**config.mk**
```make
export PLATFORM = ihp-sg13g2
export DESIGN_NAME = alu_pipe_flat
export DESIGN_NICKNAME = d
export VERILOG_FILES = /design/src/rtl/alu_pipe_if.sv /design/src/rtl/alu_pipe.sv /design/src/flat_wrapper.sv
export SDC_FILE = /design/constraint.sdc
export NUM_CORES = 1
export LEC_CHECK = 0
export BUFFER_PORTS_ARGS = -buffer_cell sg13g2_buf_2
export CAP_MARGIN = 0
export CORE_MARGIN = 24
export CORE_UTILIZATION = 45
export CTS_CLUSTER_SIZE = 8
export DETAILED_ROUTE_END_ITERATION = 16
export HOLD_SLACK_MARGIN = 0.12
export PLACE_DENSITY = 0.65
export SKIP_LAST_GASP = 1
export SLEW_MARGIN = 20
export SYNTH_ARGS = -nofsm -noshare
export SYNTH_HDL_FRONTEND = slang
export SYNTH_SLANG_ARGS = --single-unit
export TNS_END_PERCENT = 1
```
**constraint.sdc**
```tcl
create_clock -name clk -period 3.2 [get_ports clk]
set_input_delay 0.64 -clock clk [delete_from_list [all_inputs] [get_ports clk]]
set_output_delay 0.64 -clock clk [all_outputs]
set_load 0.01 [all_outputs]
```
**src/rtl/alu_pipe_if.sv**
```systemverilog
// Handshake and data bundle between the decoder, alu_pipe and writeback.
// The master modport is the decoder/writeback side; the slave modport is the ALU.
interface alu_pipe_if #(
  parameter int WIDTH = 32
);
  logic             in_valid;
  logic             in_ready;
  logic [WIDTH-1:0] decoder_operand0;
  logic [WIDTH-1:0] decoder_operand1;
  logic [WIDTH-1:0] mem_wr_data;
  logic [1:0]       sel;
  logic [3:0]       operation;
  logic             update_flags;
  logic             use_flags;
  logic             clear_q;
  logic             out_valid;
  logic             out_ready;
  logic [WIDTH-1:0] alu_op;
  logic [3:0]       flags;
  logic             q_flag;

  modport master (
    output in_valid, decoder_operand0, decoder_operand1, mem_wr_data, sel,
           operation, update_flags, use_flags, clear_q, out_ready,
    input  in_ready, out_valid, alu_op, flags, q_flag
  );

  modport slave (
    input  in_valid, decoder_operand0, decoder_operand1, mem_wr_data, sel,
           operation, update_flags, use_flags, clear_q, out_ready,
    output in_ready, out_valid, alu_op, flags, q_flag
  );
endinterface

```
**src/rtl/alu_pipe.sv**
```systemverilog
// Two-stage pipelined ALU: S1 holds the accepted op, S2 computes and presents the
// result together with registered NZCV flags, sticky Q and last-result forwarding.
module alu_pipe #(
  parameter int WIDTH  = 32,
  parameter bit SAT_EN = 1'b1
) (
  input  logic      clk,
  input  logic      rst,
  alu_pipe_if.slave bus
);

  localparam logic [WIDTH-1:0] SAT_POS = {1'b0, {(WIDTH-1){1'b1}}};
  localparam logic [WIDTH-1:0] SAT_NEG = {1'b1, {(WIDTH-1){1'b0}}};
  localparam logic [WIDTH-1:0] ZERO    = {WIDTH{1'b0}};

  logic             s1_valid_r;
  logic [WIDTH-1:0] s1_op0_r;
  logic [WIDTH-1:0] s1_op1_r;
  logic [WIDTH-1:0] s1_mem_r;
  logic [1:0]       s1_sel_r;
  logic [3:0]       s1_operation_r;
  logic             s1_upd_r;
  logic             s1_use_r;

  logic             out_valid_r;
  logic [WIDTH-1:0] alu_op_r;
  logic [WIDTH-1:0] last_result_r;
  logic [3:0]       flags_r;
  logic             q_r;

  logic             s1_adv_s;
  logic             in_ready_s;
  logic             in_xfer_s;
  logic [WIDTH-1:0] b_s;
  logic [WIDTH-1:0] b_eff_s;
  logic [WIDTH:0]   sum_s;
  logic             is_sub_s;
  logic             cin_s;
  logic             ovf_s;
  logic             sat_s;
  logic [WIDTH-1:0] result_s;
  logic [3:0]       flags_next_s;

  assign s1_adv_s   = s1_valid_r && (!out_valid_r || bus.out_ready);
  assign in_ready_s = !s1_valid_r || s1_adv_s;
  assign in_xfer_s  = bus.in_valid && in_ready_s;

  assign bus.in_ready  = in_ready_s;
  assign bus.out_valid = out_valid_r;
  assign bus.alu_op    = alu_op_r;
  assign bus.flags     = flags_r;
  assign bus.q_flag    = q_r;

  // Operand-1 source mux; sel 01 forwards the most recently computed result.
  always_comb begin
    b_s = s1_op1_r;
    case (s1_sel_r)
      2'b01:   b_s = last_result_r;
      2'b10:   b_s = s1_mem_r;
      default: b_s = s1_op1_r;
    endcase
  end

  // Shared WIDTH+1 adder: subtracts are a + ~b + cin, so the carry out is NOT borrow.
  always_comb begin
    is_sub_s = 1'b0;
    cin_s    = 1'b0;
    case (s1_operation_r)
      4'b0101, 4'b1001, 4'b1011: begin
        is_sub_s = 1'b1;
        cin_s    = 1'b1;
      end
      4'b0110: begin
        is_sub_s = 1'b0;
        cin_s    = s1_use_r ? flags_r[1] : 1'b0;
      end
      4'b0111: begin
        is_sub_s = 1'b1;
        cin_s    = s1_use_r ? flags_r[1] : 1'b1;
      end
      default: begin
        is_sub_s = 1'b0;
        cin_s    = 1'b0;
      end
    endcase
    b_eff_s = is_sub_s ? ~b_s : b_s;
    sum_s   = {1'b0, s1_op0_r} + {1'b0, b_eff_s} + {ZERO, cin_s};
    ovf_s   = (s1_op0_r[WIDTH-1] == b_eff_s[WIDTH-1]) &&
              (sum_s[WIDTH-1] != s1_op0_r[WIDTH-1]);
  end

  // Result select, saturation and next flag value.
  always_comb begin
    result_s = ZERO;
    sat_s    = 1'b0;
    case (s1_operation_r)
      4'b0000: result_s = s1_op0_r & b_s;
      4'b0001: result_s = s1_op0_r | b_s;
      4'b0010: result_s = s1_op0_r ^ b_s;
      4'b0011: result_s = ~b_s;
      4'b1010: result_s = b_s;
      4'b0100, 4'b0101, 4'b0110, 4'b0111, 4'b1011: result_s = sum_s[WIDTH-1:0];
      4'b1000, 4'b1001: begin
        // Positive overflow is only possible when operand 0 is non-negative.
        if (SAT_EN && ovf_s) begin
          result_s = s1_op0_r[WIDTH-1] ? SAT_NEG : SAT_POS;
          sat_s    = 1'b1;
        end else begin
          result_s = sum_s[WIDTH-1:0];
        end
      end
      default: result_s = ZERO;
    endcase

    flags_next_s = flags_r;
    if (s1_upd_r) begin
      case (s1_operation_r)
        4'b0000, 4'b0001, 4'b0010, 4'b0011, 4'b1010:
          flags_next_s[3:2] = {result_s[WIDTH-1], (result_s == ZERO)};
        4'b0100, 4'b0101, 4'b0110, 4'b0111, 4'b1000, 4'b1001, 4'b1011:
          flags_next_s = {result_s[WIDTH-1], (result_s == ZERO), sum_s[WIDTH], ovf_s};
        default: flags_next_s = flags_r;
      endcase
    end else begin
      flags_next_s = flags_r;
    end
  end

  // S1 register: captures on input transfer, empties when it advances without refill.
  always_ff @(posedge clk or posedge rst) begin
    if (rst) begin
      s1_valid_r     <= 1'b0;
      s1_op0_r       <= ZERO;
      s1_op1_r       <= ZERO;
      s1_mem_r       <= ZERO;
      s1_sel_r       <= 2'b00;
      s1_operation_r <= 4'b0000;
      s1_upd_r       <= 1'b0;
      s1_use_r       <= 1'b0;
    end else if (in_xfer_s) begin
      s1_valid_r     <= 1'b1;
      s1_op0_r       <= bus.decoder_operand0;
      s1_op1_r       <= bus.decoder_operand1;
      s1_mem_r       <= bus.mem_wr_data;
      s1_sel_r       <= bus.sel;
      s1_operation_r <= bus.operation;
      s1_upd_r       <= bus.update_flags;
      s1_use_r       <= bus.use_flags;
    end else if (s1_adv_s) begin
      s1_valid_r     <= 1'b0;
    end
  end

  // S2 register: result, forwarding copy and flags load together on advance.
  always_ff @(posedge clk or posedge rst) begin
    if (rst) begin
      out_valid_r   <= 1'b0;
      alu_op_r      <= ZERO;
      last_result_r <= ZERO;
      flags_r       <= 4'b0000;
    end else if (s1_adv_s) begin
      out_valid_r   <= 1'b1;
      alu_op_r      <= result_s;
      last_result_r <= result_s;
      flags_r       <= flags_next_s;
    end else if (bus.out_ready) begin
      out_valid_r   <= 1'b0;
    end
  end

  // Sticky saturation flag; a clamp on the same edge wins over clear_q.
  always_ff @(posedge clk or posedge rst) begin
    if (rst) begin
      q_r <= 1'b0;
    end else if (s1_adv_s && sat_s) begin
      q_r <= 1'b1;
    end else if (bus.clear_q) begin
      q_r <= 1'b0;
    end
  end

endmodule

```
**src/flat_wrapper.sv**
```systemverilog
// flat-port wrapper written by rule: the top's interface ports become plain ports
module alu_pipe_flat 
#(
  parameter int WIDTH  = 32,
  parameter bit SAT_EN = 1'b1
)
  (clk, rst, bus_in_valid, bus_decoder_operand0, bus_decoder_operand1, bus_mem_wr_data, bus_sel, bus_operation, bus_update_flags, bus_use_flags, bus_clear_q, bus_out_ready, bus_in_ready, bus_out_valid, bus_alu_op, bus_flags, bus_q_flag);
  alu_pipe_if #(.WIDTH(WIDTH)) bus_i ();
  input  logic clk;
  input  logic rst;
  input wire logic [$bits(bus_i.in_valid)-1:0] bus_in_valid;
  input wire logic [$bits(bus_i.decoder_operand0)-1:0] bus_decoder_operand0;
  input wire logic [$bits(bus_i.decoder_operand1)-1:0] bus_decoder_operand1;
  input wire logic [$bits(bus_i.mem_wr_data)-1:0] bus_mem_wr_data;
  input wire logic [$bits(bus_i.sel)-1:0] bus_sel;
  input wire logic [$bits(bus_i.operation)-1:0] bus_operation;
  input wire logic [$bits(bus_i.update_flags)-1:0] bus_update_flags;
  input wire logic [$bits(bus_i.use_flags)-1:0] bus_use_flags;
  input wire logic [$bits(bus_i.clear_q)-1:0] bus_clear_q;
  input wire logic [$bits(bus_i.out_ready)-1:0] bus_out_ready;
  output wire logic [$bits(bus_i.in_ready)-1:0] bus_in_ready;
  output wire logic [$bits(bus_i.out_valid)-1:0] bus_out_valid;
  output wire logic [$bits(bus_i.alu_op)-1:0] bus_alu_op;
  output wire logic [$bits(bus_i.flags)-1:0] bus_flags;
  output wire logic [$bits(bus_i.q_flag)-1:0] bus_q_flag;
  assign bus_i.in_valid = bus_in_valid;
  assign bus_i.decoder_operand0 = bus_decoder_operand0;
  assign bus_i.decoder_operand1 = bus_decoder_operand1;
  assign bus_i.mem_wr_data = bus_mem_wr_data;
  assign bus_i.sel = bus_sel;
  assign bus_i.operation = bus_operation;
  assign bus_i.update_flags = bus_update_flags;
  assign bus_i.use_flags = bus_use_flags;
  assign bus_i.clear_q = bus_clear_q;
  assign bus_i.out_ready = bus_out_ready;
  assign bus_in_ready = bus_i.in_ready;
  assign bus_out_valid = bus_i.out_valid;
  assign bus_alu_op = bus_i.alu_op;
  assign bus_flags = bus_i.flags;
  assign bus_q_flag = bus_i.q_flag;
  alu_pipe #(.WIDTH(WIDTH), .SAT_EN(SAT_EN)) u_core (.clk(clk), .rst(rst), .bus(bus_i));
endmodule
```
==> results of run 1 <==
==> power by group through the flow <==
stage | clock network [mW] | logic (mW) | registers [mW]
global route | 2.31 | 5.26 | 3.19
detailed placement | 0 | 4.52 | 3.16
CTS | 2.21 | 4.58 | 3.15
floorplan | 0 | 3.11 | 3.08
global placement | 0 | 4.47 | 3.15
finish | 2.21 | 4.87 | 3.15
==> how the worst max path moves through the flow <==
stage | start | end | slack (ns)
after global placement | u_core.s1_sel_r[0] | u_core.bus.flags[2] | -0.24
after global routing | u_core.s1_sel_r[0] | u_core.bus.flags[2] | -0.11
after CTS | u_core.s1_sel_r[0] | u_core.bus.flags[2] | -0.01
after detailed placement | u_core.s1_sel_r[0] | u_core.bus.flags[2] | -0.22
after floorplan | u_core.s1_sel_r[1] | u_core.bus.flags[2] | 0.34
final | u_core.s1_sel_r[0] | u_core.bus.flags[2] | 0.02
==> synthesized netlist by cell type, types with 35 or more instances <==
cell,number,area (um2)
a22oi_1,55,596.7
nand3_1,68,616.9
mux2_1,128,2322
a221oi_1,35,508.0
buf_2,39,353.8
nor2_1,102,740.3
dfrbpq_1,143,7005
nand2_1,113,820.1
o21ai_1,145,1315
xnor2_1,69,1002
and2_1,55,499.0
inv_1,75,408.2
nor3_1,50,453.6
a21oi_1,140,1270
buf_1,141,1023
a21o_1,43,546.1
==> repair_timing <==
item	in CTS	in global routing
pin swaps	4	40
setup buffers	4	50
endpoints found under the setup margin	34	34
gates resized for setup	1	35
==> through the flow <==
step	area (um2)	worst slack (ns)
floorplan	22380	0.3395
global placement	24090	-0.2368
detailed placement	24090	-0.2191
CTS	25720	-0.01136
global route	26300	-0.1107
finish	26300	0.01890
==> cells in the final DEF, fill, tap and decap left out, types with 8 or more instances in the layout <==
master and count:
buf_8 45, nand2_1 109, xor2_1 9, nand3b_1 9, xnor2_1 69, nor3_1 50
nor4_2 12, and3_1 26, inv_1 89, nand3_1 68, nor4_1 25, nor2_1 102
a221oi_1 35, a21oi_1 137, and2_1 53, buf_1 268, o21ai_1 145, or4_1 8
dfrbpq_1 141, or2_1 13, buf_2 196, nor2b_1 17, nand4_1 24, buf_16 16
mux2_1 128, a22oi_1 55, nand2b_1 28, buf_4 13, a21o_1 43
==> layout make-up <==
| cell class | instances | share of cell area (%) |
|---|---|---|
| multi-input combinational | 1201 | 49.82 |
| sequential | 143 | 26.65 |
| timing repair buffer | 489 | 15.95 |
| clock buffer | 49 | 5.718 |
| inverter | 75 | 1.559 |
| clock inverter | 15 | 0.3104 |
==> kinds of logic (layout without fill, tap and decap cells) <==
| group | Yosys count | count (layout) | synth area share [%] |
|---|---|---|---|
| XOR/XNOR | 78 | 78 | 5.060 |
| AO/OA/AOI/OAI | 422 | 422 | 19.19 |
| flip-flops | 143 | 143 | 31.31 |
| multiplexers | 128 | 128 | 10.38 |
| buffers and inverters | 282 | 628 | 10.55 |
| AND/OR/NAND/NOR | 573 | 573 | 23.51 |
==> metal layers <==
layer	GRT usage [%]	up-vias	part of all wire, %
Metal3	18.47	628	48
Metal2	24.40	6129	46
Metal4	0.5239	6	6.4
Metal1	-	6466	-
Metal5	0	-	0.041
==> sequential cells by signal, indices dropped and copies added (netlist names) <==
signal	cells
u_core.s1_op0_r	32
u_core.bus.q_flag	1
u_core.s1_use_r	1
u_core.bus.flags	4
u_core.bus.out_valid	1
u_core.s1_mem_r	32
u_core.bus.alu_op	32
u_core.s1_operation_r	4
u_core.s1_upd_r	1
u_core.s1_valid_r	1
u_core.s1_sel_r	2
u_core.s1_op1_r	32
==> critical path, delay by kind of cell (launching register included) <==
kind | cells | cell delay [ns]
AOI/OAI and AO/OA | 6 | 0.67
xor gates and xnor gates | 1 | 0.16
DFF | 1 | 0.21
and+or+nand+nor | 9 | 1.37
buffers and inverters | 6 | 0.68
==> impl_metrics.yaml, run 1 <==
status:
  status: "finished, violations left"
  violations: "max-fanout violations"
logic_synthesis:
  avgSynthCellArea_um2: 13.76
  synth_cells: 1626
  synth_ff_type: "dfrbpq_1"
  ys_warn_count: 1
  ys_seq_area_share_pct: 31.31
  synth_area_mm2: 0.02238
  ys_ff_latch: 143
  synth_fp_nets: 1735
  synth.distinct_cells: 37
floorplanning:
  start_util_pct: 45.83
  tap-cell-count: 0
  ios: 148
  die_h_um: 271.0
  core_area_mm2: 0.04883
  die_w_um: 271.0
  die_area_mm2: 0.07344
  row_count: 58
cts:
  cts_sinks: 143
  ctsHoldBuffers: 0
  cts_inserted_buffers: 49
  cts.clk_slew.worst_paths_ns: 0.03
  cts-root-buf: "buf_8"
  cts_tree: "done"
  htreeDepth: 5
  clkLatencyLatePin_ns: 0.39
  clockBufferDepth: 3
placed_design:
  dp_hpwl_um: 49840
  routabilityCongestion: 0.5455
  placedCellCount: 1855
  port_buffers: 147
power:
  p_int_mw: 6.450
  switching_share_pct: 36.87
  pwr-share-comb_pct: 47.6
  irDropWorstVdd_mv: 18.67
  p_switching_mw: 3.769
  p_leak_nw: 1559
  cellPowerDensity_mw_per_mm2: 388.6
  power_mw: 10.22
  seq_power_share_pct: 30.8
  pwr-share-clk_pct: 21.6
min_path:
  hold_class: "flop to flop"
  holdPathStages: 2
  hold_start: "u_core.bus.alu_op[3]"
  whs_endpoint: "u_core.bus.alu_op[3]"
critical_path:
  r2r-end: "u_core.bus.flags[2]"
  critical_path_required_ns: 3.47
  path_cells: "nor2b_2 > buf_2 > a22oi_1 > buf_4 > buf_8 > a21o_1 > a221oi_1 > a21oi_2 > nor4_2 > nand4_1 > buf_2 > buf_1 > buf_8 > nand3_1 > nand3b_1 > xnor2_1 > nand2b_1 > or4_1 > or4_1 > or4_1 > a21oi_2 > a21o_1"
  crit_slowest_cell: "dfrbpq_2"
  worstRegToRegCells: 22
  reg2reg_from: "u_core.s1_sel_r[0]"
  cpMostUsedCell: "or4_1"
  cp_max_fo: 6
  critPathArrivalTime_ns: 3.45
  reg2reg_slack_ns: 0.02
  max_stage_delay_ns: 0.21
  cp-end-kind: "flop"
  path_class: "flop to flop"
  critical_path.startpoint_type: "flop"
detailed_routing:
  firstDrtPassIters: 5
  dr_wl_metal4_um: 3926
  wl_metal3_um: 29320
  viasPerCell: 6.708
  wire_per_inst_um: 31.25
  metal2Wirelength_um: 28360
  dr_total_vias: 13229
  wl_um: 61630
  ant_nets: 0
  drtIter0Drc: 842
  drc: 0
global_routing:
  antenna_found_initial: 0
  grt_pass1_vias: 12870
  grtUsageTotal_pct: 10.70
  grt_pass1_wl_um: 90460
  grt.overflow.total: 0
  grt_max_degree: 17
sta:
  setup_viol: 0
  grt_setup_unrepaired: "true"
  post-route-period-util_pct: 99.41
  drv_fanout: 1
  finalMaxSlewViolations: 0
  holdWs_ns: 0.3097
  fmax_ghz: 0.3144
  hold_viol: 0
  slew_headroom_pct: 82.92
  period_needed_ns: 3.181
  finalClockSkew_ns: 0.02349
  tightest_slew_ns: 0.4282
  finalSetupTns_ns: 0
cells_and_area:
  area_growth_syn_to_layout_pct: 17.55
  multiInputGateArea_mm2: 0.01310
  regArea_mm2: 0.007009
  fin_cells: 1972
  fin_util_pct: 53.87
  drive_above_1_share_pct: 15.62
  antennaDiodeCount: 0
  layout.nets: 2068
  nFillCells: 2844
run:
  cap_viol_max_count: 0
Note: power is estimated with default switching activity, not from simulation.
==> run 2: changes to the inputs <==
--- a/config.mk
+++ b/config.mk
@@ -12,9 +12,9 @@
 export CTS_CLUSTER_SIZE = 8
 export DETAILED_ROUTE_END_ITERATION = 16
 export HOLD_SLACK_MARGIN = 0.12
-export PLACE_DENSITY = 0.65
+export PLACE_DENSITY_LB_ADDON = 0.3
 export SKIP_LAST_GASP = 1
-export SLEW_MARGIN = 20
+export SLEW_MARGIN = 5
 export SYNTH_ARGS = -nofsm -noshare
 export SYNTH_HDL_FRONTEND = slang
 export SYNTH_SLANG_ARGS = --single-unit
==> run 2 against run 1 <==
  * The run ends with max-fanout violations, negative setup slack unresolved
  * Cell count increased by 0.56%
  * Clock-buffer cell count did not move
  * Via count up 1.1%
  * Global-route usage is 0.052 points higher
  * Power rose by 0.49%
  * Worst setup slack worse by 0.021 ns
  * Critical endpoint is now u_core.bus.alu_op[11]
  * Largest cell class unchanged
==> impl_metrics.yaml, run 2 (synthesis gave the netlist of run 1 again) <==
status:
  status: "finished, violations left"
  violations: "max-fanout violations, negative setup slack"
placed_design:
  placedCellCount: 1873
  routabilityCongestion: 0.5591
  placed_cell_area_mm2: 0.02427
  dp_hpwl_um: 49790
  dpl_worst_slack_ns: -0.2929
  port_buffers: 147
critical_path:
  cp-end-kind: "flop"
  critical_path_required_ns: 3.45
  crit_buf_inv: 7
  cp_top_family: "simple AND/OR/NAND/NOR gates"
  cp_max_fo: 6
  cpMostUsedCell: "buf_1"
  critical_path.startpoint_type: "flop"
  path_cells: "xnor2_1 > buf_8 > a22oi_1 > buf_2 > nand3_1 > buf_1 > buf_1 > a22oi_1 > a22oi_1 > a221oi_1 > or2_2 > nand4_1 > nand4_1 > nand3_1 > buf_1 > o21ai_1 > nand3b_1 > buf_1 > buf_8 > and2_1 > nor4_1 > a21oi_1"
  max_stage_delay_ns: 0.22
  crit_slowest_cell: "nand4_1"
  path_class: "flop to flop"
  critPathArrivalTime_ns: 3.45
power:
  p_leak_nw: 1562
  pwr-share-clk_pct: 21.5
  p_int_mw: 6.465
  p_switching_mw: 3.804
  cellPowerDensity_mw_per_mm2: 388.3
  seq_power_share_pct: 30.7
  switching_share_pct: 37.04
  irDropWorstVdd_mv: 8.234
  pwr-share-comb_pct: 47.8
  power_mw: 10.27
global_routing:
  use_metal4_pct: 0.8947
  grt_pass1_wl_um: 91410
  grtUsagemetal3_pct: 18.69
  antenna_found_initial: 0
  grt_pass1_vias: 13097
  grt.overflow.total: 0
  grtUsageTotal_pct: 10.75
  grt_use_metal2_pct: 23.99
  busiest_layer: "Metal2"
  grt_max_degree: 17
sta:
  hold_viol: 0
  grt_setup_unrepaired: "true"
  drv_fanout: 1
  slew_headroom_pct: 84.65
  tightest_slew_ns: 0.3850
  finalMaxSlewViolations: 0
  finalClockSkew_ns: 0.02884
  post-route-period-util_pct: 100.1
  fmax_ghz: 0.3123
  setup_slack_ns: -0.001996
  holdWs_ns: 0.2969
  setup_viol: 2
  finalSetupTns_ns: -0.003413
  period_needed_ns: 3.202
cells_and_area:
  area_growth_syn_to_layout_pct: 18.20
  fin_area_mm2: 0.02645
  antennaDiodeCount: 0
  drive_above_1_share_pct: 15.38
  layout.nets: 2079
  final_common_cell: "buf_1"
  fin_cells: 1983
  layout_common_cells: "buf_1 (289), buf_2 (187), o21ai_1 (145)"
  fin_util_pct: 54.17
floorplanning:
  tap-cell-count: 0
  die_w_um: 271.0
  row_count: 58
  start_util_pct: 45.83
  core_area_mm2: 0.04883
  die_h_um: 271.0
  ios: 148
  die_area_mm2: 0.07344
cts:
  cts-root-buf: "buf_8"
  cts_inserted_buffers: 49
  clkLatencyLatePin_ns: 0.39
  cts_sinks: 143
  ctsHoldBuffers: 0
  htreeDepth: 5
  clockBufferDepth: 3
  cts_tree: "done"
  cts.clk_slew.worst_paths_ns: 0.03
run:
  cap_viol_max_count: 0
detailed_routing:
  wl_um: 61560
  drtIter0Drc: 823
  viasPerCell: 6.742
  drc: 0
  dr_total_vias: 13369
  wire_per_inst_um: 31.05
  ant_nets: 0
  firstDrtPassIters: 5
min_path:
  hold_class: "flop to flop"
-- run 2: changes by cell type in the layout (fill, tap and decap cells not counted), sizes merged --
cell	change
buf	+11
-- run 2: metal layers --
metal / wire [um] / part of all wire (%)
Metal5: 34 / 0.055
Metal4: 4666 / 7.6
Metal3: 29700 / 48
Metal2: 27170 / 44
-- run 2: final cells by class --
| type | instances | area (um2) |
|---|---|---|
| flip-flops and latches | 143 | 7009 |
| fillers | 2793 | 22380 |
| multi-input cells | 1201 | 13150 |
| inverters | 75 | 410.1 |
| repair buffers | 500 | 4297 |
| clock buffers | 49 | 1504 |
| clock inverters | 15 | 81.65 |
-- run 2: worst paths after layout --
check | start | end | slack (ns) | cells after the start
setup / recovery | u_core.s1_sel_r[0] | u_core.bus.alu_op[11] | -0.002 | 22
hold reg to reg | u_core.bus.q_flag | u_core.bus.q_flag | 0.30 | 2
hold / removal | u_core.bus.q_flag | u_core.bus.q_flag | 0.30 | 2
setup reg to reg | u_core.s1_sel_r[0] | u_core.bus.alu_op[11] | -0.002 | 22
max in group asynchronous | rst | u_core.s1_op1_r[9] | 1.80 | 5
min in group asynchronous | rst | u_core.s1_mem_r[29] | 0.54 | 2
-- run 2: power groups by stage --
stage          clock (mW)  combinational (mW)  sequential [mW]
2_1_floorplan           0                3.11             3.08
3_3_place_gp            0                4.50             3.17
3_5_place_dp            0                4.56             3.17
4_1_cts              2.21                4.64             3.16
5_1_grt              2.31                5.30             3.20
6_report             2.21                4.91             3.16
-- run 2: worst register-to-register path: stages (launching register included) --
cell and delay (ns):
dfrbpq_2 0.21, xnor2_1 0.15, buf_8 0.12, a22oi_1 0.20
buf_2 0.15, nand3_1 0.14, buf_1 0.11, buf_1 0.07
a22oi_1 0.07, a22oi_1 0.08, a221oi_1 0.16, or2_2 0.18
nand4_1 0.22, nand4_1 0.10, nand3_1 0.20, buf_1 0.13
o21ai_1 0.09, nand3b_1 0.13, buf_1 0.12, buf_8 0.09
and2_1 0.08, nor4_1 0.19, a21oi_1 0.07
-- run 2: what timing repair did --
| item | 4_1_cts | 5_1_grt |
|---|---|---|
| resized for setup | 3 | 37 |
| setup buffers | 12 | 35 |
| hold endpoints to repair | 0 | 0 |
| pin swaps | 8 | 44 |
| endpoints found under the setup margin | 33 | 35 |
==> run 3: changes to the inputs <==
--- a/config.mk
+++ b/config.mk
@@ -7,6 +7,7 @@
 export LEC_CHECK = 0
 export BUFFER_PORTS_ARGS = -buffer_cell sg13g2_buf_2
 export CAP_MARGIN = 0
+export CORE_ASPECT_RATIO = 1.4
 export CORE_MARGIN = 24
 export CORE_UTILIZATION = 45
 export CTS_CLUSTER_SIZE = 8
==> constraint.sdc (replaced) <==
create_clock -name clk -period 3 [get_ports clk]
set_input_delay 0.6 -clock clk [delete_from_list [all_inputs] [get_ports clk]]
set_output_delay 0.6 -clock clk [all_outputs]
set_load 0.01 [all_outputs]
==> run 3 against run 2 <==
  * The flow still finishes with violations (max-fanout violations, negative setup slack)
  * Power grew 11%
  * Combinational power increased by 16%
  * Non-clock buffer count rose by 137
  * Maximum frequency grew 1.8%
  * Clock power up 5%
  * Global-route usage grew 0.37 points
  * Sequential power grew 6.3%
  * Core utilization rose by 2.5 points
  * Routed wire length rose by 2.2%
  * First-iteration DRC count is 36% higher
  * Critical endpoint is now u_core.bus.flags[2]
  * Largest power group unchanged
  * Highest routed layer unchanged
==> impl_metrics.yaml, run 3 (synthesis gave the netlist of run 1 again) <==
status:
  status: "finished, violations left"
  violations: "max-fanout violations, negative setup slack"
critical_path:
  critical_path_required_ns: 3.25
  worstRegToRegCells: 21
  critPathArrivalTime_ns: 3.40
  path_class: "flop to flop"
  cp-end-kind: "flop"
  crit_end: "u_core.bus.flags[2]"
  critPathLaunch: "u_core.s1_sel_r[0]"
  path_cells: "xnor2_1 > buf_8 > buf_8 > nand2b_1 > and3_1 > nor4_2 > a221oi_1 > buf_1 > a221oi_1 > buf_2 > nand3_1 > a21o_2 > buf_2 > o21ai_1 > nand2_1 > nor4_2 > xor2_1 > or4_1 > or4_1 > a21oi_2 > a21o_1"
  crit_slowest_cell: "or4_1"
  reg2reg_from: "u_core.s1_sel_r[0]"
  reg2reg_slack_ns: -0.15
  cp_max_fo: 8
  r2r-end: "u_core.bus.flags[2]"
  max_stage_delay_ns: 0.29
  critical_path.startpoint_type: "flop"
sta:
  setup_viol: 26
  finalClockSkew_ns: 0.03850
  finalSetupTns_ns: -1.480
  setup_slack_ns: -0.1467
  hold_viol: 0
  fmax_ghz: 0.3178
  drv_fanout: 1
  slew_headroom_pct: 85.19
  tightest_slew_ns: 0.3714
  period_needed_ns: 3.147
  grt_setup_unrepaired: "true"
  post-route-period-util_pct: 104.9
  finalMaxSlewViolations: 0
placed_design:
  dp_hpwl_um: 50920
  routabilityCongestion: 0.5262
  port_buffers: 147
  placedCellCount: 1995
detailed_routing:
  viasPerCell: 6.535
  drtIter0Drc: 1121
  wl_um: 62920
  ant_nets: 0
  wire_per_inst_um: 29.68
  firstDrtPassIters: 5
  drc: 0
  dr_total_vias: 13854
cells_and_area:
  multiInputGateArea_mm2: 0.01319
  antennaDiodeCount: 0
  area_growth_syn_to_layout_pct: 24.19
  drive_above_1_share_pct: 16.23
  fin_cells: 2120
  nFillCells: 2800
  final_common_cell: "buf_1"
  layout_common_cells: "buf_1 (394), buf_2 (199), o21ai_1 (145)"
  regArea_mm2: 0.007009
  layout.nets: 2216
cts:
  cts_sinks: 143
  cts_inserted_buffers: 49
  clockBufferDepth: 3
  clkLatencyLatePin_ns: 0.40
  cts_tree: "done"
  ctsHoldBuffers: 0
  cts.clk_slew.worst_paths_ns: 0.03
  cts-root-buf: "buf_8"
  htreeDepth: 5
global_routing:
  grt_pass1_wl_um: 94050
  grt_max_degree: 17
  grtUsageTotal_pct: 11.13
  grt_pass1_vias: 13391
  antenna_found_initial: 0
  grt.overflow.total: 0
min_path:
  hold_class: "flop to flop"
floorplanning:
  die_h_um: 311.9
  die_area_mm2: 0.07374
  core_area_mm2: 0.04908
  ios: 148
  row_count: 69
  tap-cell-count: 0
  start_util_pct: 45.60
  die_w_um: 236.5
run:
  cap_viol_max_count: 0
power:
  irDropWorstVdd_mv: 9.569
  cellPowerDensity_mw_per_mm2: 409.7
  p_leak_nw: 1500
-- run 3: changes by cell type in the layout (fill, tap and decap cells not counted), sizes merged --
cell,before,now
buf,549,686
-- run 3: final cells by class --
cell class | count | share of cell area [%]
timing repair buffer | 637 | 20.12
multi-input combinational | 1201 | 47.47
clock inverter | 15 | 0.2938
inverter | 75 | 1.476
sequential | 143 | 25.22
clock buffer | 49 | 5.413
-- run 3: where the power goes --
part	total, mW	switching, mW	internal (mW)
Combinational	5.70	3.18	2.52
Clock	2.33	0.730	1.60
Sequential	3.36	0.256	3.10
-- run 3: per-layer routing --
layer / up-vias / GRT usage [%] / share of wire [%] / wire length, um
Metal5: - / 0 / 0.21 / 132
Metal4: 17 / 1.065 / 8.9 / 5618
Metal3: 704 / 17.31 / 43 / 27140
Metal2: 6363 / 27.16 / 48 / 30040
Metal1: 6770 / - / - / -
-- run 3: timing repair --
item | 4_1_cts | 5_1_grt
pin swaps | 58 | 32
resized for setup | 35 | 24
endpoints found under the setup margin | 34 | 36
setup buffers | 42 | 20
-- run 3: worst max-delay path, delay by kind of cell (launching register included) --
| family | cells | cell delay (ns) |
|---|---|---|
| AOI/OAI and AO/OA | 6 | 0.74 |
| xor gates and xnor gates | 2 | 0.30 |
| buffers and inverters | 5 | 0.54 |
| DFF | 1 | 0.21 |
| and+or+nand+nor | 8 | 1.23 |
-- run 3: worst min-delay path by stage --
stage	slack [ns]	startpoint	cells past startpoint	to
after floorplan	0.28	u_core.s1_valid_r	1	u_core.bus.out_valid
after CTS	0.31	u_core.s1_valid_r	1	u_core.bus.out_valid
after detailed placement	0.29	u_core.bus.q_flag	2	u_core.bus.q_flag
after global placement	0.30	u_core.s1_valid_r	1	u_core.bus.out_valid
final	0.32	u_core.s1_op1_r[11]	1	u_core.s1_op1_r[11]
after global routing	0.28	bus_decoder_operand0[10]	2	u_core.s1_op0_r[10]
-- run 3: per-stage QoR --
stage / instance area, um2 / utilization [%] / worst slack, ns / hold slack [ns] / power [mW]
6_report: 27790 / 56.63 / -0.1467 / 0.3155 / 11.39
5_1_grt: 27790 / 56.63 / -0.3976 / 0.2828 / 12.02
4_1_cts: 27490 / 56.02 / -0.01180 / 0.3099 / 11.16
3_5_place_dp: 25330 / 51.61 / -0.1802 / 0.2910 / 8.587
3_3_place_gp: 25330 / 51.61 / -0.1559 / 0.2976 / 8.511
2_1_floorplan: 22380 / - / 0.1395 / 0.2828 / 6.600
